Note: the PDK is modified. The flow below ran on ASAP7 with modified .lib files, in which the cells' delays, pin capacitances and power were randomly rescaled. The results are therefore not those of the original ASAP7. The other PDK files (.lef, .gds, wire RC) are unchanged.

==> src/rtl/nco_pkg.sv <==
`default_nettype none
// ============================================================================
// Module      : nco_pkg
// Description : Shared types and helpers for the NCO sweep controller.
// Revision    : 1.0 - initial release
// ============================================================================
package nco_pkg;

    typedef enum logic [1:0] {
        SINGLE   = 2'd0,
        SAWTOOTH = 2'd1,
        TRIANGLE = 2'd2
    } sweep_mode_t;

    typedef enum logic [1:0] {
        IDLE  = 2'd0,
        DWELL = 2'd1,
        DONE  = 2'd2
    } sweep_state_t;

    // Largest magnitude the NCO accepts symmetrically: 2^(width-1)-1.
    function automatic int sat_limit(input int width);
        return (1 << (width - 1)) - 1;
    endfunction

    // The reserved encoding behaves as a one-shot sweep.
    function automatic sweep_mode_t decode_mode(input logic [1:0] mode);
        case (mode)
            2'd1:    return SAWTOOTH;
            2'd2:    return TRIANGLE;
            default: return SINGLE;
        endcase
    endfunction

endpackage
`default_nettype wire

==> src/rtl/nco_dwell_timer.sv <==
`default_nettype none
// ============================================================================
// Module      : nco_dwell_timer
// Description : Loadable down-counter that flags expiry when it reaches zero.
// Revision    : 1.0 - initial release
// ============================================================================
module nco_dwell_timer #(
    parameter int DWELL_WIDTH = 16
) (
    input  logic                   clk,
    input  logic                   rst_n,
    input  logic                   load_i,
    input  logic [DWELL_WIDTH-1:0] value_i,
    output logic                   expire_o
);

    logic [DWELL_WIDTH-1:0] r_count;

    always_ff @(posedge clk or negedge rst_n) begin
        if (!rst_n) begin
            r_count <= '0;
        end else if (load_i) begin
            r_count <= value_i;
        end else if (r_count != '0) begin
            r_count <= r_count - DWELL_WIDTH'(1);
        end
    end

    assign expire_o = (r_count == '0);

endmodule
`default_nettype wire

==> src/rtl/nco_sweep_ctrl.sv <==
`default_nettype none
// ============================================================================
// Module      : nco_sweep_ctrl
// Description : Steps the NCO delta-phase from start to stop with a per-value
//               dwell; supports single, sawtooth and triangle sweeps.
// Revision    : 1.0 - initial release
// ============================================================================
module nco_sweep_ctrl
    import nco_pkg::*;
#(
    parameter int DELTA_PHASE_WIDTH = 10,
    parameter int DWELL_WIDTH       = 16
) (
    input  logic                                clk,
    input  logic                                rst_n,
    input  logic                                cfg_valid_i,
    output logic                                cfg_ready_o,
    input  logic signed [DELTA_PHASE_WIDTH-1:0] cfg_start_i,
    input  logic signed [DELTA_PHASE_WIDTH-1:0] cfg_stop_i,
    input  logic        [DELTA_PHASE_WIDTH-2:0] cfg_step_i,
    input  logic        [DWELL_WIDTH-1:0]       cfg_dwell_i,
    input  logic        [1:0]                   cfg_mode_i,
    input  logic                                abort_i,
    output logic signed [DELTA_PHASE_WIDTH-1:0] delta_phase_o,
    output logic                                step_o,
    output logic                                busy_o,
    output logic                                done_o
);

    localparam int c_dpw = DELTA_PHASE_WIDTH;
    localparam logic signed [c_dpw-1:0] c_most_neg = {1'b1, {(c_dpw-1){1'b0}}};
    localparam logic signed [c_dpw-1:0] c_sat_neg  = c_dpw'(-sat_limit(c_dpw));
    localparam logic        [c_dpw-2:0] c_step_one = {{(c_dpw-2){1'b0}}, 1'b1};

    sweep_state_t r_state, w_state_next;

    // Latched descriptor
    logic signed [c_dpw-1:0] r_start, r_stop, r_target;
    logic        [c_dpw-2:0] r_step;
    logic  [DWELL_WIDTH-1:0] r_dwell;
    sweep_mode_t             r_mode;
    logic                    r_dir_up;
    logic                    r_to_stop;

    // Registered outputs
    logic signed [c_dpw-1:0] r_delta;
    logic                    r_ready, r_step_strobe, r_busy, r_done;

    logic signed [c_dpw-1:0] w_delta_next;
    logic                    w_step_next, w_done_next;
    logic                    w_accept, w_reverse;
    logic                    w_timer_load, w_expire;
    logic  [DWELL_WIDTH-1:0] w_timer_value;
    logic signed [c_dpw-1:0] w_start_sat, w_stop_sat, w_rev_target;
    logic        [c_dpw-2:0] w_step_eff;

    // -2^(W-1) has no positive counterpart, so fold it onto the symmetric range.
    assign w_start_sat  = (cfg_start_i == c_most_neg) ? c_sat_neg : cfg_start_i;
    assign w_stop_sat   = (cfg_stop_i  == c_most_neg) ? c_sat_neg : cfg_stop_i;
    assign w_step_eff   = (cfg_step_i == '0) ? c_step_one : cfg_step_i;
    assign w_rev_target = r_to_stop ? r_start : r_stop;

    // One step toward tgt, clamped so the target is never overshot.
    function automatic logic signed [c_dpw-1:0] f_advance(
        input logic signed [c_dpw-1:0] cur,
        input logic signed [c_dpw-1:0] tgt,
        input logic                    up,
        input logic        [c_dpw-2:0] mag
    );
        logic signed [c_dpw:0] cur_x, tgt_x, mag_x, sum;
        cur_x = {cur[c_dpw-1], cur};
        tgt_x = {tgt[c_dpw-1], tgt};
        mag_x = {2'b00, mag};
        sum   = up ? (cur_x + mag_x) : (cur_x - mag_x);
        if (up ? (sum >= tgt_x) : (sum <= tgt_x)) begin
            return tgt;
        end
        return sum[c_dpw-1:0];
    endfunction

    nco_dwell_timer #(
        .DWELL_WIDTH(DWELL_WIDTH)
    ) u_dwell_timer (
        .clk     (clk),
        .rst_n   (rst_n),
        .load_i  (w_timer_load),
        .value_i (w_timer_value),
        .expire_o(w_expire)
    );

    always_comb begin
        w_state_next  = r_state;
        w_delta_next  = r_delta;
        w_step_next   = 1'b0;
        w_done_next   = 1'b0;
        w_accept      = 1'b0;
        w_reverse     = 1'b0;
        w_timer_load  = 1'b0;
        w_timer_value = r_dwell;
        case (r_state)
            IDLE: begin
                if (cfg_valid_i && r_ready) begin
                    w_accept      = 1'b1;
                    w_state_next  = DWELL;
                    w_delta_next  = w_start_sat;
                    w_step_next   = 1'b1;
                    w_timer_load  = 1'b1;
                    w_timer_value = cfg_dwell_i;
                end
            end
            DWELL: begin
                if (abort_i) begin
                    w_state_next  = IDLE;
                    w_delta_next  = '0;
                    w_timer_load  = 1'b1;
                    w_timer_value = '0;
                end else if (w_expire) begin
                    if (r_delta != r_target) begin
                        w_delta_next = f_advance(r_delta, r_target, r_dir_up, r_step);
                        w_step_next  = 1'b1;
                        w_timer_load = 1'b1;
                    end else begin
                        case (r_mode)
                            SAWTOOTH: begin
                                w_delta_next = r_start;
                                w_step_next  = 1'b1;
                                w_timer_load = 1'b1;
                            end
                            TRIANGLE: begin
                                w_reverse    = 1'b1;
                                w_delta_next = f_advance(r_delta, w_rev_target, ~r_dir_up, r_step);
                                w_step_next  = 1'b1;
                                w_timer_load = 1'b1;
                            end
                            default: begin
                                w_state_next = DONE;
                                w_done_next  = 1'b1;
                            end
                        endcase
                    end
                end
            end
            DONE: begin
                w_state_next = IDLE;
                if (abort_i) begin
                    w_delta_next = '0;
                end
            end
            default: begin
                w_state_next = IDLE;
                w_delta_next = '0;
            end
        endcase
    end

    always_ff @(posedge clk or negedge rst_n) begin
        if (!rst_n) begin
            r_state       <= IDLE;
            r_delta       <= '0;
            r_ready       <= 1'b1;
            r_step_strobe <= 1'b0;
            r_busy        <= 1'b0;
            r_done        <= 1'b0;
        end else begin
            r_state       <= w_state_next;
            r_delta       <= w_delta_next;
            r_ready       <= (w_state_next == IDLE);
            r_step_strobe <= w_step_next;
            r_busy        <= (w_state_next != IDLE);
            r_done        <= w_done_next;
        end
    end

    always_ff @(posedge clk or negedge rst_n) begin
        if (!rst_n) begin
            r_start   <= '0;
            r_stop    <= '0;
            r_target  <= '0;
            r_step    <= c_step_one;
            r_dwell   <= '0;
            r_mode    <= SINGLE;
            r_dir_up  <= 1'b1;
            r_to_stop <= 1'b1;
        end else if (w_accept) begin
            r_start   <= w_start_sat;
            r_stop    <= w_stop_sat;
            r_target  <= w_stop_sat;
            r_step    <= w_step_eff;
            r_dwell   <= cfg_dwell_i;
            r_mode    <= decode_mode(cfg_mode_i);
            r_dir_up  <= (w_stop_sat >= w_start_sat);
            r_to_stop <= 1'b1;
        end else if (w_reverse) begin
            r_target  <= w_rev_target;
            r_dir_up  <= ~r_dir_up;
            r_to_stop <= ~r_to_stop;
        end
    end

    assign cfg_ready_o   = r_ready;
    assign delta_phase_o = r_delta;
    assign step_o        = r_step_strobe;
    assign busy_o        = r_busy;
    assign done_o        = r_done;

endmodule
`default_nettype wire

==> config.mk <==
export PLATFORM = asap7
export DESIGN_NAME = nco_sweep_ctrl
export DESIGN_NICKNAME = d
export VERILOG_FILES = /design/src/rtl/nco_pkg.sv /design/src/rtl/nco_dwell_timer.sv /design/src/rtl/nco_sweep_ctrl.sv
export SDC_FILE = /design/constraint.sdc
export NUM_CORES = 1
export LEC_CHECK = 0
export BC_NLDM_LIB_FILES = /design/modified/asap7sc7p5t_AO_RVT_FF_nldm_211120.lib /design/modified/asap7sc7p5t_INVBUF_RVT_FF_nldm_220122.lib /design/modified/asap7sc7p5t_OA_RVT_FF_nldm_211120.lib /design/modified/asap7sc7p5t_SIMPLE_RVT_FF_nldm_211120.lib /design/modified/asap7sc7p5t_SEQ_RVT_FF_nldm_220123.lib
export BUFFER_PORTS_ARGS = -buffer_cell BUFx2_ASAP7_75t_R
export CAP_MARGIN = 0
export CORE_UTILIZATION = 40
export CORNER = BC
export CTS_BUF_LIST = BUFx4_ASAP7_75t_R BUFx8_ASAP7_75t_R
export DETAILED_ROUTE_END_ITERATION = 7
export PLACE_DENSITY = 0.68
export SYNTH_ARGS = -nofsm -noshare
export SYNTH_HDL_FRONTEND = slang
export SYNTH_SLANG_ARGS = --single-unit
==> constraint.sdc <==
# times in ps, capacitances in fF
create_clock -name clk -period 390 [get_ports clk]
set_clock_uncertainty 10 [all_clocks]
set_input_delay 19.5 -clock clk [delete_from_list [all_inputs] [get_ports clk]]
set_output_delay 19.5 -clock clk [all_outputs]
set_load 2 [all_outputs]
==> asap7_excerpts/config.mk <==
# Some lines of asap7/config.mk
# The design's config.mk overrides what is set with ?=.
export DONT_USE_CELLS          = *x1p*_ASAP7* *xp*_ASAP7*
export DONT_USE_CELLS          += SDF* ICG*
export PLACE_DENSITY ?= 0.60
export MIN_ROUTING_LAYER       ?= M2
export MIN_CLK_ROUTING_LAYER   ?= M4
export MAX_ROUTING_LAYER       ?= M7
==> asap7_excerpts/tech.lef <==
# Some lines of asap7/lef/asap7_tech_1x_201209.lef
LAYER M1
  TYPE ROUTING ;
  DIRECTION VERTICAL ;
  PITCH 0.036 ;
  WIDTH 0.018 ;
END M1
LAYER M2
  TYPE ROUTING ;
  DIRECTION HORIZONTAL ;
  WIDTH 0.018 ;
  PITCH 0.045 0.036 ;
END M2
LAYER M3
  TYPE ROUTING ;
  DIRECTION VERTICAL ;
  PITCH 0.036 ;
  WIDTH 0.018 ;
END M3
LAYER M4
  TYPE ROUTING ;
  DIRECTION HORIZONTAL ;
  PITCH 0.048 ;
  WIDTH 0.024 ;
END M4
LAYER M5
  TYPE ROUTING ;
  DIRECTION VERTICAL ;
  PITCH 0.048 ;
  WIDTH 0.024 ;
END M5
LAYER M6
  TYPE ROUTING ;
  DIRECTION HORIZONTAL ;
  PITCH 0.064 ;
  WIDTH 0.032 ;
END M6
LAYER M7
  TYPE ROUTING ;
  DIRECTION VERTICAL ;
  PITCH 0.064 ;
  WIDTH 0.032 ;
  TYPE ROUTING ;
  DIRECTION VERTICAL ;
END M7
# Some lines of asap7/lef/asap7sc7p5t_28_R_1x_220121a.lef
SITE asap7sc7p5t
  CLASS CORE ;
  SIZE 0.054 BY 0.270 ;
END asap7sc7p5t
==> asap7_excerpts/setRC.tcl <==
# Some lines of asap7/setRC.tcl
# kohm/um and fF/um, for estimates until the routed wires are extracted.
set_layer_rc -layer M2 -resistance 4.62311E-02 -capacitance 1.84542E-01
set_layer_rc -layer M3 -resistance 3.63251E-02 -capacitance 1.53955E-01
set_layer_rc -layer M4 -resistance 2.03083E-02 -capacitance 1.89434E-01
set_layer_rc -layer M5 -resistance 1.93005E-02 -capacitance 1.71593E-01
set_layer_rc -layer M6 -resistance 1.18619E-02 -capacitance 1.76146E-01
set_layer_rc -layer M7 -resistance 1.25311E-02 -capacitance 1.47030E-01
set_wire_rc -signal -resistance 3.23151E-02 -capacitance 1.73323E-01
set_wire_rc -clock -resistance 5.13971E-02 -capacitance 1.44549E-01
==> asap7_excerpts/modified/cells.lib <==
/* modified .lib: these are not the original PDK's values */
/* Excerpt of the modified library that the flow read. Cells: for some kinds of gate, the type with
   the most instances after synthesis. Some cells of the worst setup path after synthesis are
   included. Some of that path's arcs have their delay table, with only the index points near the
   path's slews and loads. Of an arc's conditions, only those that set its delay on the path are
   kept. The other tables are samples, cut to their first index points. Units and nominal
   conditions, the same in each file, are given once. Other cells, attributes and tables are
   omitted. */
/* /design/modified/asap7sc7p5t_AO_RVT_FF_nldm_211120.lib (modified) */
library (asap7sc7p5t_AO_RVT_FF_nldm_211120) {
  delay_model : table_lookup;
  capacitive_load_unit (1,ff);
  leakage_power_unit : "1pW";
  time_unit : "1ps";
  voltage_unit : "1V";
  input_threshold_pct_fall : 50;
  input_threshold_pct_rise : 50;
  nom_voltage : 0.77;
  output_threshold_pct_fall : 50;
  output_threshold_pct_rise : 50;
  slew_lower_threshold_pct_fall : 10;
  slew_lower_threshold_pct_rise : 10;
  slew_upper_threshold_pct_fall : 90;
  slew_upper_threshold_pct_rise : 90;
  lu_table_template (delay_template_7x7_x1) {
    variable_1 : input_net_transition;
    variable_2 : total_output_net_capacitance;
  }
  power_lut_template (power_template_7x7_x1) {
    variable_1 : input_transition_time;
    variable_2 : total_output_net_capacitance;
  }
  cell (AO21x1_ASAP7_75t_R) {
    area : 0.08748;
    leakage_power () {
      value : 59.0509;
    }
    pin (Y) {
      direction : output;
      function : "(A1 * A2) + (B)";
      internal_power () {
        related_pin : "B";
        when : "(!A1 * !A2)";
        rise_power (power_template_7x7_x1) {
          index_1 ("5, 10");
          index_2 ("0.72, 1.44, 2.88");
          values ( \
            "0.0996504, 0.104338, 0.108404", \
            "0.0948656, 0.0987232, 0.102931" \
          );
        }
      }
    }
    pin (A1) {
      direction : input;
      capacitance : 0.576607;
      rise_capacitance : 0.576607;
      fall_capacitance : 0.568785;
    }
    pin (A2) {
      direction : input;
      capacitance : 0.589781;
      rise_capacitance : 0.589781;
      fall_capacitance : 0.589621;
    }
    pin (B) {
      direction : input;
      capacitance : 0.590051;
      rise_capacitance : 0.582941;
      fall_capacitance : 0.590051;
    }
  }
  cell (AOI21x1_ASAP7_75t_R) {
    area : 0.11664;
    pin (Y) {
      direction : output;
      function : "(!A1 * !B) + (!A2 * !B)";
      timing () {
        related_pin : "B";
        timing_sense : negative_unate;
        timing_type : combinational;
        when : "(A1 * !A2)";
        cell_rise (delay_template_7x7_x1) {
          index_1 ("5, 10");
          index_2 ("0.72, 1.44, 2.88");
          values ( \
            "4.84752, 6.06099, 8.46656", \
            "5.78854, 7.01606, 9.4073" \
          );
        }
      }
    }
    pin (A1) {
      direction : input;
      capacitance : 1.153;
      rise_capacitance : 1.13765;
      fall_capacitance : 1.153;
    }
    pin (A2) {
      direction : input;
      capacitance : 1.01349;
      rise_capacitance : 1.01262;
      fall_capacitance : 1.01349;
    }
    pin (B) {
      direction : input;
      capacitance : 1.15471;
      rise_capacitance : 1.15471;
      fall_capacitance : 1.15239;
    }
  }
}
/* /design/modified/asap7sc7p5t_INVBUF_RVT_FF_nldm_220122.lib (modified) */
library (asap7sc7p5t_INVBUF_RVT_FF_nldm_211120) {
  lu_table_template (delay_template_7x7_x1) {
    variable_1 : input_net_transition;
    variable_2 : total_output_net_capacitance;
  }
  cell (BUFx2_ASAP7_75t_R) {
    area : 0.0729;
    leakage_power () {
      value : 54.7965;
    }
    pin (Y) {
      direction : output;
      function : "A";
      timing () {
        related_pin : "A";
        timing_sense : positive_unate;
        timing_type : combinational;
        cell_rise (delay_template_7x7_x1) {
          index_1 ("10, 20");
          index_2 ("5.76, 11.52");
          values ( \
            "15.5891, 21.4081", \
            "17.62, 23.4382" \
          );
        }
      }
    }
    pin (A) {
      direction : input;
      capacitance : 0.455863;
      rise_capacitance : 0.455863;
      fall_capacitance : 0.455598;
    }
  }
  cell (INVx1_ASAP7_75t_R) {
    area : 0.04374;
    leakage_power () {
      value : 16.3081;
    }
    pin (Y) {
      direction : output;
      function : "!A";
      timing () {
        related_pin : "A";
        timing_sense : negative_unate;
        timing_type : combinational;
        cell_rise (delay_template_7x7_x1) {
          index_1 ("20, 40");
          index_2 ("2.88, 5.76");
          values ( \
            "19.7714, 29.1238", \
            "26.3721, 37.6486" \
          );
        }
      }
    }
    pin (A) {
      direction : input;
      capacitance : 0.533298;
      rise_capacitance : 0.533269;
      fall_capacitance : 0.533298;
    }
  }
}
/* /design/modified/asap7sc7p5t_OA_RVT_FF_nldm_211120.lib (modified) */
library (asap7sc7p5t_OA_RVT_FF_nldm_211120) {
  lu_table_template (delay_template_7x7_x1) {
    variable_1 : input_net_transition;
    variable_2 : total_output_net_capacitance;
  }
  cell (OA21x2_ASAP7_75t_R) {
    area : 0.10206;
    leakage_power () {
      value : 61.5644;
    }
    pin (Y) {
      direction : output;
      function : "(A1 * B) + (A2 * B)";
    }
    pin (A1) {
      direction : input;
      capacitance : 0.587439;
      rise_capacitance : 0.579614;
      fall_capacitance : 0.587439;
    }
    pin (A2) {
      direction : input;
      capacitance : 0.616065;
      rise_capacitance : 0.616065;
      fall_capacitance : 0.616;
    }
    pin (B) {
      direction : input;
      capacitance : 0.604505;
      rise_capacitance : 0.604505;
      fall_capacitance : 0.597789;
    }
  }
  cell (OAI21x1_ASAP7_75t_R) {
    area : 0.11664;
    pin (Y) {
      direction : output;
      function : "(!A1 * !A2) + (!B)";
      timing () {
        related_pin : "A2";
        timing_sense : negative_unate;
        timing_type : combinational;
        cell_rise (delay_template_7x7_x1) {
          index_1 ("5, 10");
          index_2 ("0.72, 1.44");
          values ( \
            "5.18329, 6.46027", \
            "5.98192, 7.27702" \
          );
        }
      }
    }
    pin (A1) {
      direction : input;
      capacitance : 1.17725;
      rise_capacitance : 1.17725;
      fall_capacitance : 1.16367;
    }
    pin (A2) {
      direction : input;
      capacitance : 1.02497;
      rise_capacitance : 1.02373;
      fall_capacitance : 1.02497;
    }
    pin (B) {
      direction : input;
      capacitance : 1.30995;
      rise_capacitance : 1.30936;
      fall_capacitance : 1.30995;
    }
  }
}
/* /design/modified/asap7sc7p5t_SIMPLE_RVT_FF_nldm_211120.lib (modified) */
library (asap7sc7p5t_SIMPLE_RVT_FF_nldm_250407) {
  lu_table_template (delay_template_7x7) {
    variable_1 : input_net_transition;
    variable_2 : total_output_net_capacitance;
  }
  power_lut_template (power_template_7x7) {
    variable_1 : input_transition_time;
    variable_2 : total_output_net_capacitance;
  }
  cell (AND2x2_ASAP7_75t_R) {
    area : 0.08748;
    cell_leakage_power : 53.9198;
    leakage_power () {
      value : 53.9198;
    }
    pin (Y) {
      direction : output;
      function : "(A * B)";
    }
    pin (A) {
      direction : input;
      capacitance : 0.497664;
      rise_capacitance : 0.497664;
      fall_capacitance : 0.487728;
    }
    pin (B) {
      direction : input;
      capacitance : 0.50777;
      rise_capacitance : 0.507002;
      fall_capacitance : 0.50777;
    }
  }
  cell (AND3x1_ASAP7_75t_R) {
    area : 0.08748;
    pin (Y) {
      direction : output;
      function : "(A * B * C)";
      timing () {
        related_pin : "B";
        timing_sense : positive_unate;
        timing_type : combinational;
        cell_fall (delay_template_7x7) {
          index_1 ("5, 10, 20");
          index_2 ("0.72, 1.44");
          values ( \
            "13.0145, 15.3224", \
            "14.9936, 17.307", \
            "18.1969, 20.5679" \
          );
        }
      }
    }
    pin (A) {
      direction : input;
      capacitance : 0.574923;
      rise_capacitance : 0.574131;
      fall_capacitance : 0.574923;
    }
    pin (B) {
      direction : input;
      capacitance : 0.538953;
      rise_capacitance : 0.538953;
      fall_capacitance : 0.529123;
    }
    pin (C) {
      direction : input;
      capacitance : 0.567967;
      rise_capacitance : 0.567967;
      fall_capacitance : 0.557461;
    }
  }
  cell (MAJx2_ASAP7_75t_R) {
    area : 0.13122;
    cell_leakage_power : 91.3443;
    leakage_power () {
      value : 91.3443;
    }
    pin (Y) {
      direction : output;
      function : "(A * B) + (A * C) + (B * C)";
      timing () {
        related_pin : "C";
        timing_sense : positive_unate;
        timing_type : combinational;
        when : "(!A * B)";
        cell_fall (delay_template_7x7) {
          index_1 ("5, 10, 20, 40");
          index_2 ("1.44, 2.88, 5.76");
          values ( \
            "13.2455, 14.9762, 17.8296", \
            "14.1662, 15.8953, 18.7526", \
            "15.8271, 17.5525, 20.4114", \
            "18.5063, 20.2777, 23.188" \
          );
        }
      }
    }
    pin (A) {
      direction : input;
      capacitance : 0.561076;
      rise_capacitance : 0.561076;
      fall_capacitance : 0.560816;
    }
    pin (B) {
      direction : input;
      capacitance : 1.06309;
      rise_capacitance : 1.0537;
      fall_capacitance : 1.06309;
    }
    pin (C) {
      direction : input;
      capacitance : 0.915501;
      rise_capacitance : 0.913334;
      fall_capacitance : 0.915501;
    }
  }
  cell (NAND2x1_ASAP7_75t_R) {
    area : 0.08748;
    cell_leakage_power : 30.6696;
    leakage_power () {
      value : 30.6696;
    }
    pin (Y) {
      direction : output;
      function : "(!A) + (!B)";
      timing () {
        related_pin : "A";
        timing_sense : negative_unate;
        timing_type : combinational;
        cell_rise (delay_template_7x7) {
          index_1 ("5, 10, 20");
          index_2 ("0.72, 1.44");
          values ( \
            "5.19581, 6.53732", \
            "6.29397, 7.64349", \
            "8.23718, 9.8429" \
          );
        }
      }
    }
    pin (A) {
      direction : input;
      capacitance : 0.830815;
      rise_capacitance : 0.830815;
      fall_capacitance : 0.804889;
    }
    pin (B) {
      direction : input;
      capacitance : 0.832023;
      rise_capacitance : 0.830784;
      fall_capacitance : 0.832023;
    }
  }
  cell (NOR2x1_ASAP7_75t_R) {
    area : 0.08748;
    cell_leakage_power : 18.3492;
    leakage_power () {
      value : 18.3492;
    }
    pin (Y) {
      direction : output;
      function : "(!A * !B)";
    }
    pin (A) {
      direction : input;
      capacitance : 1.14391;
      rise_capacitance : 1.10539;
      fall_capacitance : 1.14391;
    }
    pin (B) {
      direction : input;
      capacitance : 1.1594;
      rise_capacitance : 1.1594;
      fall_capacitance : 1.15734;
    }
  }
  cell (NOR3x1_ASAP7_75t_R) {
    area : 0.16038;
    pin (Y) {
      direction : output;
      function : "(!A * !B * !C)";
      timing () {
        related_pin : "C";
        timing_sense : negative_unate;
        timing_type : combinational;
        cell_fall (delay_template_7x7) {
          index_1 ("20, 40");
          index_2 ("0.72, 1.44");
          values ( \
            "10.0184, 11.4747", \
            "13.118, 14.9684" \
          );
        }
      }
    }
    pin (A) {
      direction : input;
      capacitance : 1.50699;
      rise_capacitance : 1.50699;
      fall_capacitance : 1.50205;
    }
    pin (B) {
      direction : input;
      capacitance : 1.46631;
      rise_capacitance : 1.41458;
      fall_capacitance : 1.46631;
    }
    pin (C) {
      direction : input;
      capacitance : 1.42506;
      rise_capacitance : 1.3677;
      fall_capacitance : 1.42506;
    }
  }
  cell (OR3x1_ASAP7_75t_R) {
    area : 0.08748;
    cell_leakage_power : 51.6928;
    leakage_power () {
      value : 51.6928;
    }
    pin (Y) {
      direction : output;
      function : "(A) + (B) + (C)";
      timing () {
        related_pin : "B";
        timing_sense : positive_unate;
        timing_type : combinational;
        cell_fall (delay_template_7x7) {
          index_1 ("10, 20");
          index_2 ("1.44, 2.88");
          values ( \
            "18.9511, 22.4811", \
            "20.7753, 24.3129" \
          );
        }
      }
    }
    pin (A) {
      direction : input;
      capacitance : 0.594862;
      rise_capacitance : 0.594862;
      fall_capacitance : 0.593745;
    }
    pin (B) {
      direction : input;
      capacitance : 0.558;
      rise_capacitance : 0.547329;
      fall_capacitance : 0.558;
    }
    pin (C) {
      direction : input;
      capacitance : 0.588104;
      rise_capacitance : 0.576178;
      fall_capacitance : 0.588104;
    }
  }
  cell (TIEHIx1_ASAP7_75t_R) {
    area : 0.04374;
    cell_leakage_power : 0.44972;
    leakage_power () {
      value : 0.44972;
    }
    pin (H) {
      direction : output;
      function : "1";
    }
  }
  cell (XNOR2x2_ASAP7_75t_R) {
    area : 0.16038;
    cell_leakage_power : 89.5317;
    leakage_power () {
      value : 89.5317;
    }
    pin (Y) {
      direction : output;
      function : "(A * B) + (!A * !B)";
      timing () {
        related_pin : "B";
        timing_sense : negative_unate;
        timing_type : combinational;
        when : "!A";
        cell_fall (delay_template_7x7) {
          index_1 ("5, 10, 20");
          index_2 ("1.44, 2.88");
          values ( \
            "26.2792, 29.0555", \
            "27.5633, 30.3342", \
            "29.6073, 32.3796" \
          );
        }
      }
      internal_power () {
        related_pin : "B";
        rise_power (power_template_7x7) {
          index_1 ("5, 10, 20");
          index_2 ("1.44, 2.88");
          values ( \
            "1.51189, 1.53575", \
            "1.49744, 1.51988", \
            "1.48869, 1.51157" \
          );
        }
      }
    }
    pin (A) {
      direction : input;
      capacitance : 0.81168;
      rise_capacitance : 0.806873;
      fall_capacitance : 0.81168;
    }
    pin (B) {
      direction : input;
      capacitance : 0.760755;
      rise_capacitance : 0.760755;
      fall_capacitance : 0.688663;
    }
  }
}
/* /design/modified/asap7sc7p5t_SEQ_RVT_FF_nldm_220123.lib (modified) */
library (asap7sc7p5t_SEQ_RVT_FF_nldm_220123) {
  lu_table_template (delay_template_7x7) {
    variable_1 : input_net_transition;
    variable_2 : total_output_net_capacitance;
  }
  power_lut_template (passive_power_template_7x1) {
    variable_1 : input_transition_time;
  }
  cell (DFFASRHQNx1_ASAP7_75t_R) {
    area : 0.37908;
    leakage_power () {
      value : 108.682;
    }
    pin (QN) {
      direction : output;
      function : "IQN";
      timing () {
        related_pin : "CLK";
        timing_sense : non_unate;
        timing_type : rising_edge;
        cell_fall (delay_template_7x7) {
          index_1 ("5, 10");
          index_2 ("2.88, 5.76");
          values ( \
            "40.2107, 48.4953", \
            "41.5333, 49.8154" \
          );
        }
      }
    }
    pin (CLK) {
      direction : input;
      capacitance : 0.533341;
      rise_capacitance : 0.533341;
      fall_capacitance : 0.533135;
      internal_power () {
        when : "(!D * !RESETN * !SETN * !QN)";
        rise_power (passive_power_template_7x1) {
          index_1 ("5, 10");
          values ( \
            "0.331155, 0.326363" \
          );
        }
      }
    }
    pin (D) {
      direction : input;
      capacitance : 0.660835;
      rise_capacitance : 0.660835;
      fall_capacitance : 0.657742;
    }
    pin (RESETN) {
      direction : input;
      capacitance : 0.851084;
      rise_capacitance : 0.851084;
      fall_capacitance : 0.848321;
    }
    pin (SETN) {
      direction : input;
      capacitance : 1.23433;
      rise_capacitance : 1.23184;
      fall_capacitance : 1.23433;
    }
    ff (IQN,IQNN) {
      clear : "!SETN";
      clocked_on : "CLK";
      next_state : "!D";
      preset : "!RESETN";
    }
  }
}
Results with the modified .lib:
Word-level counts from Yosys, hierarchy flattened
Cells that the tools add are included.

word-level totals
  bits in registers = 91
  input port bits = 51
  output and inout bits = 14

cells by class
  add/subtract/negate cells = 3
  magnitude comparators = 5
  equal/unequal tests = 13
  multiplexer cells = 67
  bitwise operators = 2
  reductions and logical operators = 11

operator list
  cell                                                  count
  two-way mux 10 bit                                    14
  two-way mux 16 bit                                    4
  two-way mux 1 bit                                     34
  case mux 16 bit (2 select lines)                      1
  case mux 10 bit (3 select lines)                      1
  >= comparator 11 x 10 -> 1 bit                        2
  less-or-equal comparator 11 x 10 -> 1 bit             2
  two-way mux 11 bit                                    2
  equality test 10 bit (second input constant)          2
  case mux 10 bit (2 select lines)                      1
  zero test 16 bit                                      1
  nonzero test 16 bit                                   1
  subtractor 16 x 1 -> 16 bit (second input constant)   1
  adder 10 x 10 -> 11 bit                               1
  subtractor 10 x 10 -> 11 bit                          1
  >= comparator 10 bit                                  1
  two-way mux 2 bit                                     5
  inequality test 10 bit                                1
  zero test 9 bit                                       1
  two-way mux 9 bit                                     1
  case mux 2 bit (2 select lines)                       2
  equality test 2 x 1 -> 1 bit (second input constant)  3
  equality test 2 bit (second input constant)           3
  nonzero test 2 bit                                    3
  9 further kinds                                       13

Longest topological paths before layout
  depth in word-level cells = 16
  gate-level depth with buffers = 19

Hierarchy
From an unflattened synthesis, not the netlist that was laid out.

second synthesis, totals
  cells, all modules = 930
  area total of the unflattened synthesis = 122.443 um^2

by module, submodules not included
  module           instances  cells each  area an instance (um^2)  sequential area each (um^2)
  nco_sweep_ctrl   1          849         108.271                  28.052
  nco_dwell_timer  1          81          14.172                   6.065

Worst setup path before layout
Ideal clock, no wire load.

  kind = register to register
  start point = register r_step[1]
  end point = register r_delta[6] (netlist: delta_phase_o[6])
  library setup time = 12.6 ps
  data arrival time = 351.5 ps
  data required time = 367.4 ps
  setup slack = 15.9 ps
  cell stages (with the launch flop) = 18
  path buffers = 2
  clock period less this slack = 374.1 ps
  path through = DFFASRHQNx1 INVx1 FAx1 MAJx2 MAJx2 OR3x1 AND3x1 AOI21x1 XNOR2x2 AOI221x1 AND4x1 OR3x1 AND3x1 BUFx2 BUFx2 NOR3x1 OR4x1 OAI21x1

between the ends
  word-level cells in the longest chain between the ends = 16

RTL lines
  item                                                                                         RTL line               source
  from (decl)                                                                                  nco_sweep_ctrl.sv:39   logic [c_dpw-2:0] r_step;
  from (signal assigned)                                                                       nco_sweep_ctrl.sv:179  r_step <= c_step_one;
  from (signal assigned)                                                                       nco_sweep_ctrl.sv:188  r_step <= w_step_eff;
  adder 10 x 10 -> 11 bit or subtractor 10 x 10 -> 11 bit (tied branches)                      nco_sweep_ctrl.sv:74   sum = up ? (cur_x + mag_x) : (cur_x - mag_x);
  two-way mux 11 bit                                                                           nco_sweep_ctrl.sv:74
  >= comparator 11 x 10 -> 1 bit or less-or-equal comparator 11 x 10 -> 1 bit (tied branches)  nco_sweep_ctrl.sv:75   if (up ? (sum >= tgt_x) : (sum <= tgt_x)) begin
  two-way mux 1 bit (2 in series)                                                              nco_sweep_ctrl.sv:75
  two-way mux 1 bit                                                                            nco_sweep_ctrl.sv:123  case (r_mode)
  two-way mux 1 bit                                                                            nco_sweep_ctrl.sv:118  if (r_delta != r_target) begin
  two-way mux 1 bit                                                                            nco_sweep_ctrl.sv:117  end else if (w_expire) begin
  two-way mux 1 bit                                                                            nco_sweep_ctrl.sv:112  if (abort_i) begin
  two-way mux 1 bit                                                                            nco_sweep_ctrl.sv:100  case (r_state)
  two-way mux 10 bit                                                                           nco_sweep_ctrl.sv:78   return sum[c_dpw-1:0];
  case mux 10 bit (2 select lines)                                                             nco_sweep_ctrl.sv:123
  two-way mux 10 bit (*)                                                                       nco_sweep_ctrl.sv:118
  two-way mux 10 bit (*)                                                                       nco_sweep_ctrl.sv:117
  two-way mux 10 bit (*)                                                                       nco_sweep_ctrl.sv:112
  case mux 10 bit (3 select lines) (*)                                                         nco_sweep_ctrl.sv:100
  to (signal assigned)                                                                         nco_sweep_ctrl.sv:166  r_delta <= w_delta_next;
  to (decl)                                                                                    nco_sweep_ctrl.sv:46   logic signed [c_dpw-1:0] r_delta;

Mark *: on every way between the ends. The rest lies on a longest branch, timed or not. The select of a mux whose other input is x is not followed.
A chain may end at the register's enable or synchronous reset.

Worst setup path in the final report
  start point = register u_dwell_timer.r_count[2]
  end point = register r_target[0]

between the ends
  word-level cells in the longest chain between the ends = 5

RTL lines
  item                                 RTL line               source
  from (decl)                          nco_dwell_timer.sv:17  logic [DWELL_WIDTH-1:0] r_count;
  from (signal assigned)               nco_dwell_timer.sv:23  r_count <= value_i;
  from (signal assigned)               nco_dwell_timer.sv:25  r_count <= r_count - DWELL_WIDTH'(1);
  zero test 16 bit                     nco_dwell_timer.sv:29  assign expire_o = (r_count == '0);
  two-way mux 1 bit                    nco_sweep_ctrl.sv:117
  two-way mux 1 bit                    nco_sweep_ctrl.sv:112
  two-way mux 1 bit                    nco_sweep_ctrl.sv:100
  nonzero test 2 bit (no source line)  n/a
  to (signal assigned)                 nco_sweep_ctrl.sv:187  r_target <= w_stop_sat;
  to (signal assigned)                 nco_sweep_ctrl.sv:194  r_target <= w_rev_target;
  to (decl)                            nco_sweep_ctrl.sv:38   logic signed [c_dpw-1:0] r_start, r_stop, r_target;

Every way passes these cells.

The excerpt's cells in the synthesized netlist
cells by type
  cell              count  area of all instances (um^2)
  DFFASRHQNx1       90     34.117
  AO21x1            87     7.611
  AND2x2            74     6.474
  INVx1             74     3.237
  NAND2x1           59     5.161
  BUFx2             56     4.082
  XNOR2x2           41     6.576
  AND3x1            40     3.499
  NOR2x1            37     3.237
  OR3x1             31     2.712
  AOI21x1           26     3.033
  OA21x2            26     2.654
  MAJx2             16     2.100
  OAI21x1           16     1.866
  NOR3x1            6      0.962
  TIEHIx1           1      0.044
  other types (31)  209    29.845
  total             889    117.209

Cell delays on the worst setup path before layout
Ideal clock, no wire load.

start of the path
  kind = register to register
  clock arrival at the launching flip-flop = 0.0 ps

arc by arc
  cell         timing arc  edge in and out  input slew (ps)  load (fF)  arc delay (ps)
  DFFASRHQNx1  CLK->QN     rise->fall       0.0              5.50       46.4
  INVx1        A->Y        fall->rise       33.7             4.14       29.0
  FAx1         B->CON      rise->fall       38.7             3.10       21.7
  MAJx2        C->Y        fall->fall       29.5             0.92       16.5
  MAJx2        C->Y        fall->fall       5.1              4.44       16.5
  OR3x1        B->Y        fall->fall       11.0             2.21       21.0
  AND3x1       B->Y        fall->fall       13.1             1.15       17.4
  AOI21x1      B->Y        fall->rise       9.8              1.52       7.1
  XNOR2x2      B->Y        rise->fall       9.5              1.97       28.5
  AOI221x1     B1->Y       fall->rise       10.6             0.99       7.6
  AND4x1       A->Y        rise->rise       12.3             1.72       29.6
  OR3x1        B->Y        rise->rise       19.6             0.54       11.2
  AND3x1       B->Y        rise->rise       5.1              1.03       21.5
  BUFx2        A->Y        rise->rise       13.1             6.22       16.7
  BUFx2        A->Y        rise->rise       16.0             10.73      21.8
  NOR3x1       C->Y        rise->fall       26.0             0.56       10.6
  OR4x1        C->Y        fall->fall       10.9             1.02       22.6
  OAI21x1      A2->Y       fall->rise       9.6              0.66       5.8

at the end point
  data arrival time = 351.5 ps
  data required time = 367.4 ps
  setup slack = 15.9 ps

Results with the modified .lib:
==> summary.md <==
| Metric | Value |
|---|---|
| Layout area overhead | 17.32% |
| First-pass GRT wire length | 4.391 mm |
| Clock Latency Late Sink | ~36 ps |
| Flops & latches, synth | 90 |
| Commonest non-fill, non-tap cell in the layout | BUFx2 |
| Cells along the critical path | AND4x2, AND3x2, AND3x2, AND3x2, AND2x4, AND3x2, AND2x4, AND3x2, AND4x2, BUFx3, NAND2x1, OA211x2, NOR2x2 |
| Ranking of synthesized cells by area | DFFASRHQNx1 29%, AO21x1 6.5%, XNOR2x2 5.6% |
| Hold Path Class | input port to async pin |
| R2r worst-path depth | 13 |
| WL final | 2.833 mm |
| Critical path fanouts, max | 13 |
| IO buf count | 64 |
| Total GRT Usage | 9.383% |
| Critical path startpoint category | register |
| CTS HTree Levels | 3 |
| CTS tree | built |
| Clock buffer depth | 2 |
| Starting Density | approximately 40% |
| Failing checks | negative hold slack |
| Share of layout cells above drive strength 1 | a little over two fifths |
| Layout fillers | around 1.5k |
| Slew at the pin closest to its max-slew limit | about 160 ps |
| Wire length on M2 | about 1.0 mm |
| Crit. End Element | register |
| Synth top area share | roughly 29% |
| Chip Height | 19.12 µm |
| Yosys top cell by area | DFFASRHQNx1 |
| Slew Viols, Final | 0 |
| CP arrival | approximately 400 ps |
| # rows | 63 |
| Max Fclk | around 2.6 GHz |
| Status | finished with violations |
| Top_reg_cell synth | DFFASRHQNx1 |
| RSZ-0062 raised after global routing | no |
| Avg Inst Size Synth | roughly 0.13 µm² |
| Slowest stage delay, CP | 41 ps |
| Yosys cell types | between 40 and 50 |
| Reg area | between 30 and 40 µm² |
| Vias | ~9.5k |
| Routed len/inst | around 2.2 µm |
| Cts bufs inserted | 9 |
| Total grt overflow | 0 |
| First DRT Iteration DRCs | roughly 280 |
| Rel. slew slack | a little over 50% |
| Synthesis Warnings | 1 |
| Buffers and inverters on the worst path | 1 |
| Gpl congestion | between 0.5 and 0.6 |
| Crit path depth | 13 |
| Antenna viol nets, final | 0 |
| Wire length on M3 | approximately 1.5 mm |
| Clock tree sinks | 90 |
| Pre-Repair DR Iteration Count | 4 |
| Tcrit/Tclk final | a little over nine tenths |
| # nets final | around 1.2k |
| Final hold vios | 1 |
| Clock root cell | BUFx4 |
| Fraction of registers with async set/reset | between 90% and 100% |
| Critical path launch point | u_dwell_timer.r_count[2]$_DFFE_PN0P_ |
| Fin crit period | 382.6 ps |
| R2R Path End | r_target[0]$_DFFE_PN0P_ |
| Die X | approximately 19 µm |
| M4 wire length | 267 µm |
| Critical path endpoint | r_target[0]$_DFFE_PN0P_ |
| CP delay by family, top | simple AND/OR/NAND/NOR gates |
| Critical-path top delay cell | DFFASRHQNx1 |
| Worst path required time | 403 ps |
| Die area | 365.5 µm² |
| Ant. Diodes | 0 |
| WS Path Type | register to register |
| FF-to-FF setup slack | about 7.4 ps |
| IO Count | between 60 and 70 |
| Vias/cell | about 7.5 |
| Most frequent CP cell | AND3x2 |
| Post-CTS setup buffer count | 0 |
| Gate Count Post-Synth | between 800 and 900 |
| Dpl hpwl | 2.156 mm |
| Syn Std Cell Area | between 100 and 150 µm² |
| Most frequent cells in the layout | 162 x BUFx2, 90 x DFFASRHQNx1, 90 x TIEHIx1 |
| Total core area | 290.3 µm² |
| Total negative slack | 0 ps |
| Final setup fails | 0 |
| Reg2reg start | u_dwell_timer.r_count[2]$_DFFE_PN0P_ |
| Max-Cap Viols | 0 |
| Area used by multi-input combinational logic | ~76 µm² |
| Hold Slack | -1.094 ps |
| Seq/Total Area, Yosys | 29.11% |
| Vias in the first global route | 8529 |
| Largest net degree at the start of global routing | 50 |
| DRC viols | 0 |
| Clock transition at path regs | 16 ps |
==> worst reg2reg max path: stages (launching register included) <==
cell and delay (ps):
DFFASRHQNx1 41, AND4x2 38, AND3x2 32, AND3x2 31
AND3x2 30, AND2x4 20, AND3x2 27, AND2x4 20
AND3x2 31, AND4x2 42, BUFx3 20, NAND2x1 5
OA211x2 19, NOR2x2 5
==> how the worst min path moves through the flow <==
stage / to / depth (start not counted) / startpoint
2_1_floorplan: cfg_ready_o$_DFF_PN1_ / 0 / rst_n
3_3_place_gp: r_stop[4]$_DFFE_PN0P_ / 2 / cfg_stop_i[4]
3_5_place_dp: r_stop[4]$_DFFE_PN0P_ / 2 / cfg_stop_i[4]
4_1_cts: r_stop[9]$_DFFE_PN0P_ / 4 / cfg_stop_i[9]
5_1_grt: r_start[1]$_DFFE_PN0P_ / 4 / cfg_start_i[1]
6_report: r_stop[5]$_DFFE_PN0P_ / 2 / rst_n
==> routing by layer <==
metal	up-vias	track usage, %
M1	3546	-
M2	5277	21.96
M3	581	19.85
M4	64	1.763
M5	2	1.799
M6	0	0
M7	-	0
==> registers in the layout (all words and copies together), names as in the netlist <==
signal and flops:
r_start 10, r_to_stop 1, r_mode 2, cfg_ready_o 1, u_dwell_timer.r_count 16, r_stop 10
step_o 1, busy_o 1, r_target 10, done_o 1, delta_phase_o 10, r_dir_up 1
r_step 9, r_dwell 16, r_state 1
==> cells in the mapped netlist, types with 2 or more instances <==
cell,count
DFFASRHQNx1,90
AO21x1,87
AND2x2,74
INVx1,74
NAND2x1,59
BUFx2,56
XNOR2x2,41
AND3x1,40
NOR2x1,37
OR3x1,31
AOI21x1,26
OA21x2,26
OA211x2,23
OR2x2,20
AO22x1,18
XOR2x2,18
MAJx2,16
OAI21x1,16
AO221x1,15
OR4x1,14
AO31x2,13
AO32x1,12
AND4x1,11
AO222x2,9
AO211x2,6
NOR3x1,6
AOI211x1,5
AOI221x1,5
NAND3x1,5
OA31x2,5
AND3x2,4
AND5x1,3
AOI22x1,3
OR5x1,3
AND2x4,2
FAx1,2
OA221x2,2
OA22x2,2
XNOR2x1,2
==> cell type report <==
class | instances | area share (%)
sequential | 90 | 24.81
clock inverter | 7 | 0.5302
clock buffer | 9 | 0.6680
tie | 90 | 2.863
tap | 126 | 2.672
inverter | 75 | 2.396
timing repair buffer | 201 | 11.11
multi-input combinational | 665 | 54.95
==> repair_timing <==
item / 4_1_cts / 5_1_grt
endpoints found under the setup margin: 0 / 15
resized for setup: 0 / 4
hold endpoints to repair: 84 / 4
hold buffers: 94 / 4
==> cell families after synthesis <==
| group | count (synthesis) | share of synthesized area [%] |
|---|---|---|
| compound gates | 275 | 29.27 |
| xor+xnor | 61 | 8.372 |
| fa+ha+maj | 18 | 2.140 |
| buf+inv | 133 | 6.493 |
| flops | 90 | 29.11 |
| other cells | 1 | 0.03732 |
| simple gates | 311 | 24.58 |
==> through the flow <==
step           util [%]  instance area, µm²  setup WS (ps)  cells
4_1_cts           47.24               137.1          2.546   1259
6_report          47.37               137.5          7.430   1263
3_5_place_dp      44.31               128.6          4.584   1149
2_1_floorplan         -               121.1          15.85    978
5_1_grt           47.37               137.5          2.383   1263
3_3_place_gp      44.31               128.6          10.64   1149
Power is not shown: default switching activity piles up to over one toggle a cycle in this logic, so the estimate is an artifact.
